`config.mk`:
```
export PLATFORM = ihp-sg13g2
export DESIGN_NAME = hc595_scan_ctrl
export DESIGN_NICKNAME = d
export VERILOG_FILES = /design/src/rtl/hc595_scan_ctrl.sv
export SDC_FILE = /design/constraint.sdc
export NUM_CORES = 1
export LEC_CHECK = 0
export BUFFER_PORTS_ARGS = -buffer_cell sg13g2_buf_2
export CORE_ASPECT_RATIO = 0.8
export CORE_MARGIN = 20
export CORE_UTILIZATION = 52
export DETAILED_ROUTE_END_ITERATION = 6
export HOLD_SLACK_MARGIN = 0.05
export PLACE_DENSITY = 0.83
export SLEW_MARGIN = 20
export SYNTH_ARGS = -nofsm -noshare
export SYNTH_HDL_FRONTEND = slang
export SYNTH_SLANG_ARGS = --single-unit
```
`constraint.sdc`:
```
create_clock -name sys_clk -period 1.15 [get_ports sys_clk]
set_input_delay 0.115 -clock sys_clk [delete_from_list [all_inputs] [get_ports sys_clk]]
set_output_delay 0.115 -clock sys_clk [all_outputs]
set_load 0.02 [all_outputs]
```
`src/rtl/hc595_scan_ctrl.sv`:
```
// Scan controller for a 6-digit common-anode display behind two cascaded 74HC595s.
// Each scan tick serialises {seg, sel} MSB first on sh_cp/ds, then pulses st_cp.
module hc595_scan_ctrl #(
  parameter int CLK_DIV  = 2,
  parameter int SCAN_CYC = 50000
) (
  input  logic        sys_clk,
  input  logic        reset_n,
  input  logic [23:0] data_in,
  input  logic [5:0]  point,
  input  logic        enable,
  output logic        sh_cp,
  output logic        st_cp,
  output logic        ds,
  output logic        busy,
  output logic        frame_done,
  output logic [2:0]  dig_idx
);

  localparam int CNT_W = (SCAN_CYC > 1) ? $clog2(SCAN_CYC) : 1;
  localparam int DIV_W = $clog2(CLK_DIV + 1);
  localparam logic [CNT_W-1:0] CNT_LAST = CNT_W'(SCAN_CYC - 1);
  localparam logic [DIV_W-1:0] DIV_LAST = DIV_W'(CLK_DIV - 1);

  typedef enum logic [1:0] {IDLE, LOAD, SHIFT, LATCH} state_t;

  // Active-low segment pattern {dp,g,f,e,d,c,b,a}, dp off.
  function automatic logic [7:0] hex_seg(input logic [3:0] nib);
    logic [7:0] s;
    case (nib)
      4'h0: s = 8'hC0;
      4'h1: s = 8'hF9;
      4'h2: s = 8'hA4;
      4'h3: s = 8'hB0;
      4'h4: s = 8'h99;
      4'h5: s = 8'h92;
      4'h6: s = 8'h82;
      4'h7: s = 8'hF8;
      4'h8: s = 8'h80;
      4'h9: s = 8'h90;
      4'hA: s = 8'h88;
      4'hB: s = 8'h83;
      4'hC: s = 8'hC6;
      4'hD: s = 8'hA1;
      4'hE: s = 8'h86;
      default: s = 8'h8E;
    endcase
    return s;
  endfunction

  function automatic logic [13:0] build_word(input logic [23:0] data,
                                             input logic [5:0]  dp,
                                             input logic        en,
                                             input logic [2:0]  digit);
    logic [7:0] seg;
    logic [5:0] sel;
    seg = hex_seg(data[{digit, 2'b00} +: 4]);
    if (dp[digit]) seg[7] = 1'b0;
    sel = 6'b000001 << digit;
    if (!en) begin
      seg = 8'hFF;
      sel = 6'b000000;
    end
    return {seg, sel};
  endfunction

  logic [CNT_W-1:0] cnt_q;
  logic             tick;

  state_t           state_q, state_d;
  logic [DIV_W-1:0] div_q, div_d;
  logic             hi_q, hi_d;
  logic [3:0]       bit_q, bit_d;
  logic [2:0]       digit_q, digit_d;
  logic [13:0]      word_q;
  logic [13:0]      new_word;
  logic             load_word;

  logic             sh_cp_d, st_cp_d, ds_d, busy_d, frame_done_d;
  logic [2:0]       dig_idx_d;

  assign tick     = (cnt_q == CNT_LAST);
  assign new_word = build_word(data_in, point, enable, digit_q);

  // Free-running scan timebase; ticks that land outside IDLE are simply ignored.
  always_ff @(posedge sys_clk or negedge reset_n) begin
    if (!reset_n) cnt_q <= '0;
    else if (tick) cnt_q <= '0;
    else           cnt_q <= cnt_q + 1'b1;
  end

  always_comb begin
    state_d      = state_q;
    div_d        = div_q;
    hi_d         = hi_q;
    bit_d        = bit_q;
    digit_d      = digit_q;
    sh_cp_d      = sh_cp;
    st_cp_d      = st_cp;
    ds_d         = ds;
    busy_d       = busy;
    frame_done_d = 1'b0;
    dig_idx_d    = dig_idx;
    load_word    = 1'b0;
    unique case (state_q)
      IDLE: begin
        if (tick) begin
          state_d   = LOAD;
          load_word = 1'b1;
          ds_d      = new_word[13];
          sh_cp_d   = 1'b0;
          busy_d    = 1'b1;
        end
      end
      LOAD: begin
        state_d = SHIFT;
        div_d   = '0;
        hi_d    = 1'b0;
        bit_d   = 4'd13;
      end
      SHIFT: begin
        if (div_q == DIV_LAST) begin
          div_d = '0;
          if (!hi_q) begin
            hi_d    = 1'b1;
            sh_cp_d = 1'b1;
          end else if (bit_q == 4'd0) begin
            state_d = LATCH;
            hi_d    = 1'b0;
            sh_cp_d = 1'b0;
            st_cp_d = 1'b1;
          end else begin
            // Next bit goes out on the same cycle sh_cp falls, so it is stable for the next rise.
            hi_d    = 1'b0;
            sh_cp_d = 1'b0;
            bit_d   = bit_q - 4'd1;
            ds_d    = word_q[bit_q - 4'd1];
          end
        end else begin
          div_d = div_q + 1'b1;
        end
      end
      LATCH: begin
        if (div_q == DIV_LAST) begin
          state_d      = IDLE;
          div_d        = '0;
          st_cp_d      = 1'b0;
          busy_d       = 1'b0;
          frame_done_d = 1'b1;
          dig_idx_d    = digit_q;
          digit_d      = (digit_q == 3'd5) ? 3'd0 : digit_q + 3'd1;
        end else begin
          div_d = div_q + 1'b1;
        end
      end
      default: state_d = IDLE;
    endcase
  end

  // Outputs are registered so the 595 pins never see decode glitches.
  always_ff @(posedge sys_clk or negedge reset_n) begin
    if (!reset_n) begin
      state_q    <= IDLE;
      div_q      <= '0;
      hi_q       <= 1'b0;
      bit_q      <= 4'd0;
      digit_q    <= 3'd0;
      sh_cp      <= 1'b0;
      st_cp      <= 1'b0;
      ds         <= 1'b0;
      busy       <= 1'b0;
      frame_done <= 1'b0;
      dig_idx    <= 3'd0;
    end else begin
      state_q    <= state_d;
      div_q      <= div_d;
      hi_q       <= hi_d;
      bit_q      <= bit_d;
      digit_q    <= digit_d;
      sh_cp      <= sh_cp_d;
      st_cp      <= st_cp_d;
      ds         <= ds_d;
      busy       <= busy_d;
      frame_done <= frame_done_d;
      dig_idx    <= dig_idx_d;
    end
  end

  always_ff @(posedge sys_clk) begin
    if (load_word) word_q <= new_word;
  end

endmodule

```
Word-level counts from Yosys, hierarchy flattened
Memory sizes are Yosys's and may differ from the RTL's.
Index checks and enable logic that the tools add are counted.
{"block": "totals", "regBits": 50, "latch_bits": 0, "ramBits": 0, "romBits": 112, "output_inout_bits": 8, "n_memories": 1}
{"block": "op_classes", "add_sub_neg": 4, "multipliers": 0, "div": 0, "order_cmp": 2, "n_eq_ne": 12, "n_shift": 2, "muxes": 41, "n_bitwise": 0, "reduce_logical": 16}
{"name": "(name not given)", "depth": 16, "word_bits": 7, "read_ports": 1, "rd_ports_with_merged_regs": 0, "wr": 0, "line": "30", "text": "case (nib)"}
{"operator": "$shiftx 24x6->4", "n": 1}
{"operator": "$mux 1", "n": 19}
{"operator": "$add 16x1->16 const B", "n": 1}
{"operator": "$eq 16x16->1 const B", "n": 1}
{"operator": "$mux 16", "n": 1}
{"operator": "$reduce_and 5->1", "n": 3}
{"operator": "$mux 2", "n": 6}
{"operator": "$mux 4", "n": 3}
{"operator": "$ne 2x2->1 const B", "n": 6}
{"operator": "$pmux 1 s2", "n": 5}
{"operator": "$reduce_bool 2->1", "n": 5}
{"operator": "$mux 8", "n": 1}
{"operator": "$pmux 2 s4", "n": 1}
{"operator": "$pmux 4 s2", "n": 1}
{"operator": "$reduce_and 3->1", "n": 2}
{"operator": "$shl 1x3->6 const A", "n": 1}
{"operator": "$lt 4x5->1 const B", "n": 1}
{"operator": "$bmux 1 s4", "n": 1}
{"operator": "$eq 2x1->1 const B", "n": 2}
{"operator": "$eq 2x2->1 const B", "n": 2}
{"operator": "$logic_not 4->1", "n": 1}
{"operator": "$lt 3x4->1 const B", "n": 1}
{"operator": "$pmux 2 s2", "n": 1}
{"operator": "$reduce_and 2->1", "n": 2}
{"operator": "other kinds (9)", "n": 9}

Logic depth before layout (Yosys ltp)
{"block": "logic_depth", "depth_word": 7, "ltp_mapped": 9, "mapped_depth_nobuf": 6}

Least setup slack after synthesis
Ideal clock, no wire load.
{"block": "synth_timing", "kind": "register to register", "start": "register cnt_q[0]", "end": "register word_q[12]", "setup_time_ns": 0.126, "arrival_ns": 1.102, "required_ns": 1.024, "slack_ns": -0.078, "stages_incl_launch_ff": 9, "n_path_buf": 2, "period_less_slack_ns": 1.228, "cell_sequence": "dfrbpq_1 > and4_1 > buf_2 > nand3_1 > or4_1 > buf_4 > or2_1 > nor4_1 > a21oi_1"}
{"block": "synth_between", "elab_chain_len": 3}
{"item": "from (decl)", "line": "67", "text": "logic [CNT_W-1:0] cnt_q;"}
{"item": "from (signal assigned)", "line": "89", "text": "else cnt_q <= cnt_q + 1'b1;"}
{"item": "$eq 16x16->1", "line": "82", "text": "assign tick = (cnt_q == CNT_LAST);"}
{"item": "$mux 1", "line": "107", "text": "if (tick) begin"}
{"item": "$mux 1", "line": "105", "text": "unique case (state_q)"}
{"item": "to (signal assigned)", "line": "190", "text": "if (load_word) word_q <= new_word;"}
{"item": "to (decl)", "line": "75", "text": "logic [13:0] word_q;"}
Every way passes these cells.
A chain may end at the register's enable or synchronous reset.

Worst setup path after layout
{"block": "layout_timing", "start": "register cnt_q[2]", "end": "register cnt_q[15]"}
{"block": "layout_between", "elab_chain_len": 2, "elab_cells_between_ends": 3, "classes_between": "add/sub (1); eq/ne (1); mux (1)"}
{"item": "$add 16x1->16 or $eq 16x16->1 (tied branches)", "line": "89, 82"}
{"item": "$mux 16 *", "line": "88", "text": "else if (tick) cnt_q <= '0;"}
Mark *: on every way between the ends. The rest lies on a longest branch, timed or not.

==> results.sh <==
export IMPL_power_clock_fraction_pct=22.3
export IMPL_num_tap_cells=0
export IMPL_yosysTopAreaCellShare_pct=47.3
export IMPL_setup_viol_count_final=16
export IMPL_avgViaCountPerCell=5.89
export IMPL_n_fill_cell=422
export IMPL_synthTopCellsByArea="dfrbpq_1 47%, mux2_1 7.0%, o21ai_1 5.1%"
export IMPL_violations="setup timing"
export IMPL_whs_ns=0.0738
export IMPL_synth_simple_area_share_pct=22.7
export IMPL_syn_avg_cell_area_sq_um=16.6
export IMPL_die_area_sq_mm=0.0196
export IMPL_drc=0
export IMPL_io_buffers=40
export IMPL_routed_wirelength_um=9920
export IMPL_yosysTopAreaCell="dfrbpq_1"
export IMPL_grt_pass1_wl_um=15700
export IMPL_ys_seq_elements=50
export IMPL_synth_cell_types=37
export IMPL_rsz0062_at_grt="yes"
export IMPL_path_max_fanout=5
export IMPL_r2r_slack_ns=-0.08
export IMPL_gr_total_overflow=0
export IMPL_synth_compound_area_share_pct=10.8
export IMPL_start_util_pct=56.0
export IMPL_dp_hpwl_um=7490
export IMPL_p_seq_share_pct=72.3
export IMPL_cts_tree="done"
export IMPL_yosysWarnings=1
export IMPL_ff2ff_path_depth=7
export IMPL_syn2layout_area_growth_pct=23.7
export IMPL_powerDensity_mw_per_mm2=489
export IMPL_cp_end_kind="flop"
export IMPL_switching_power_w=0.000468
export IMPL_antenna_found_initial=0
export IMPL_die_x_um=152
export IMPL_power_frac_comb_pct=5.3
export IMPL_clk_pin_slew_ns=0.05
export IMPL_nets=470
export IMPL_min_period_ns=1.23
export IMPL_r2r_start="cnt_q[2]$_DFF_PN0_"
export IMPL_dpl_cell_count=418
export IMPL_critPathArrivalTime_ns=1.34
export IMPL_synth_comb_area_leader="simple AND/OR/NAND/NOR gates"
export IMPL_muxShareOfSynthArea_pct=8.47
export IMPL_maxCapViolations=0
export IMPL_fp_dieH_um=129
export IMPL_grt_max_degree=9
export IMPL_ys_seq_area_share_pct=47.3
export IMPL_syn_inst=312
export IMPL_crit_path_start_kind="flop"
export IMPL_slew_viol_final=0
export IMPL_drv_fanout=0
export IMPL_drive_gt1_share_pct=24.9
export IMPL_io_pins=41
export IMPL_fin_ws_ns=-0.0821
export IMPL_path_class="flop to flop"
export IMPL_drtIter0Drc=162
export IMPL_antenna_cells=0
export IMPL_fin_skew_ns=0.00726
export IMPL_syn_area_sq_mm=0.00518
export IMPL_ir_drop_v=0.00840
export IMPL_tightest_slew_ns=0.181
export IMPL_rows=22
export IMPL_total_power_w=0.00313
export IMPL_gp_routability_congestion=0.571
export IMPL_synthXorXnorAreaFrac_pct=4.76
export IMPL_dr_total_vias=2602
export IMPL_core_sq_mm=0.00926
export IMPL_synth_flop_cell="dfrbpq_1"
export IMPL_hold_class="primary input to asynchronous set/reset pin"
export IMPL_final_cell_mix="57 x buf_2, 52 x buf_1, 43 x dfrbpq_1"
export IMPL_htree_levels=3
export IMPL_post_route_period_util_pct=107
export IMPL_grt_pass1_vias=2636
export IMPL_timing_rr_end="cnt_q[15]$_DFF_PN0_"
export IMPL_p_sw_share_pct=14.9
export IMPL_drt_pass1_iter_count=4
export IMPL_cts_buffers=9
export IMPL_grt_usage_pct=6.94
export IMPL_clock_latency_ns=0.23
export IMPL_cp_required_ns=1.26
export IMPL_layout_commonest_cell="buf_2"
export IMPL_internal_power_w=0.00267
export IMPL_hold_viol_final=0
export IMPL_cts_buffer_depth=2
export IMPL_maxSlewHeadroom_pct=92.8
export IMPL_status="complete, but fails checks"
export IMPL_wire_per_inst_um=22.4
export IMPL_antenna_left=0
export IMPL_max_freq_mhz=812
export IMPL_cts_sinks=50
export IMPL_cts_root_buffer="buf_4"
export IMPL_fin_cells=442
export IMPL_utilization_pct=69.2
export IMPL_p_leak_nw=223
==> final cells by class <==
type                            instances  area, sq um  share of cell area, %
Clock inverter                          6         32.7                  0.509
Clock buffer                           10          138                   2.15
Tie cell                               14          102                   1.59
Sequential cell                        50         2460                   38.4
Inverter                               19          105                   1.64
Timing Repair Buffer                  117         1070                   16.7
Multi-Input combinational cell        226         2500                   39.0
==> power by group through the flow <==
stage	Combinational, W	Clock [W]	Sequential [W]
3_5_place_dp	0.000146	0	0.00230
2_1_floorplan	0.0000660	0	0.00230
3_3_place_gp	0.000141	0	0.00230
5_1_grt	0.000180	0.000776	0.00226
4_1_cts	0.000158	0.000709	0.00227
6_report	0.000167	0.000700	0.00227
==> metal layers <==
| layer | vias to the layer above | global-route usage (%) | part of all wire, % | wire length [um] |
|---|---|---|---|---|
| Metal5 | - | 0 | 0.14 | 14 |
| Metal2 | 1178 | 17.3 | 52 | 5150 |
| Metal1 | 1359 | - | - | - |
| Metal4 | 2 | 0 | 2.9 | 283 |
| Metal3 | 63 | 11.4 | 45 | 4470 |
==> cell usage after synthesis (4+ instances only) <==
cell and number:
buf_1 4, nand2b_1 9, buf_2 6, nor2b_1 9, mux2_1 20, inv_1 18
and2_1 10, nand2_1 29, xnor2_1 11, a21oi_1 11, dfrbpq_1 50, a22oi_1 12
nor2_1 27, o21ai_1 29, and4_1 5, nand4_1 6, xor2_1 6, nor3_1 5
nand3_1 13
==> critical path, stage by stage, from the launching register on <==
cell and delay [ns]:
dfrbpq_2 0.20, and4_1 0.18, buf_2 0.11, nand4_1 0.14, nor2_2 0.16, nand3_1 0.13, xor2_1 0.13, nor2_2 0.05
==> flip-flops by register name (all words and copies together) (netlist names), 2 cells and up <==
| register | count |
|---|---|
| state_q | 2 |
| div_q | 2 |
| word_q | 14 |
| bit_q | 4 |
| cnt_q | 16 |
| digit_q | 3 |
| dig_idx | 3 |
==> cell families after synthesis <==
family / after synthesis
AOI/OAI and AO/OA: 57
xor gates and xnor gates: 17
buffers and inverters: 35
DFF: 50
muxes: 22
other: 1
and+or+nand+nor: 130
==> stage by stage <==
| step | setup TNS [ns] | setup slack, ns | cell area [sq um] |
|---|---|---|---|
| 5_1_grt | -1.87 | -0.142 | 6410 |
| 2_1_floorplan | -0.0212 | -0.0212 | 5320 |
| 3_5_place_dp | -1.24 | -0.142 | 6030 |
| 4_1_cts | -0.269 | -0.0460 | 6360 |
| 3_3_place_gp | -0.588 | -0.0852 | 6030 |
| 6_report | -0.634 | -0.0821 | 6410 |
==> how the worst max path moves through the flow <==
| stage | startpoint | depth (start not counted) | endpoint |
|---|---|---|---|
| 2_1_floorplan | cnt_q[0]$_DFF_PN0_ | 8 | word_q[12]$_SDFFCE_PN1P_ |
| 3_3_place_gp | digit_q[1]$_DFFE_PN0P_ | 8 | word_q[10]$_SDFFCE_PN1P_ |
| 3_5_place_dp | digit_q[1]$_DFFE_PN0P_ | 8 | word_q[12]$_SDFFCE_PN1P_ |
| 4_1_cts | digit_q[1]$_DFFE_PN0P_ | 8 | word_q[6]$_SDFFCE_PN1P_ |
| 5_1_grt | digit_q[1]$_DFFE_PN0P_ | 8 | ds$_DFFE_PN0P_ |
| 6_report | cnt_q[2]$_DFF_PN0_ | 7 | cnt_q[15]$_DFF_PN0_ |
==> timing repair <==
item                                    CTS  global route
hold endpoints to repair                  0             0
hold buffers                              0             0
pin swaps                                22             9
setup buffers                             7             2
gates resized for setup                  24            13
endpoints found under the setup margin   19            25
Power figures use the tool's default switching activity.
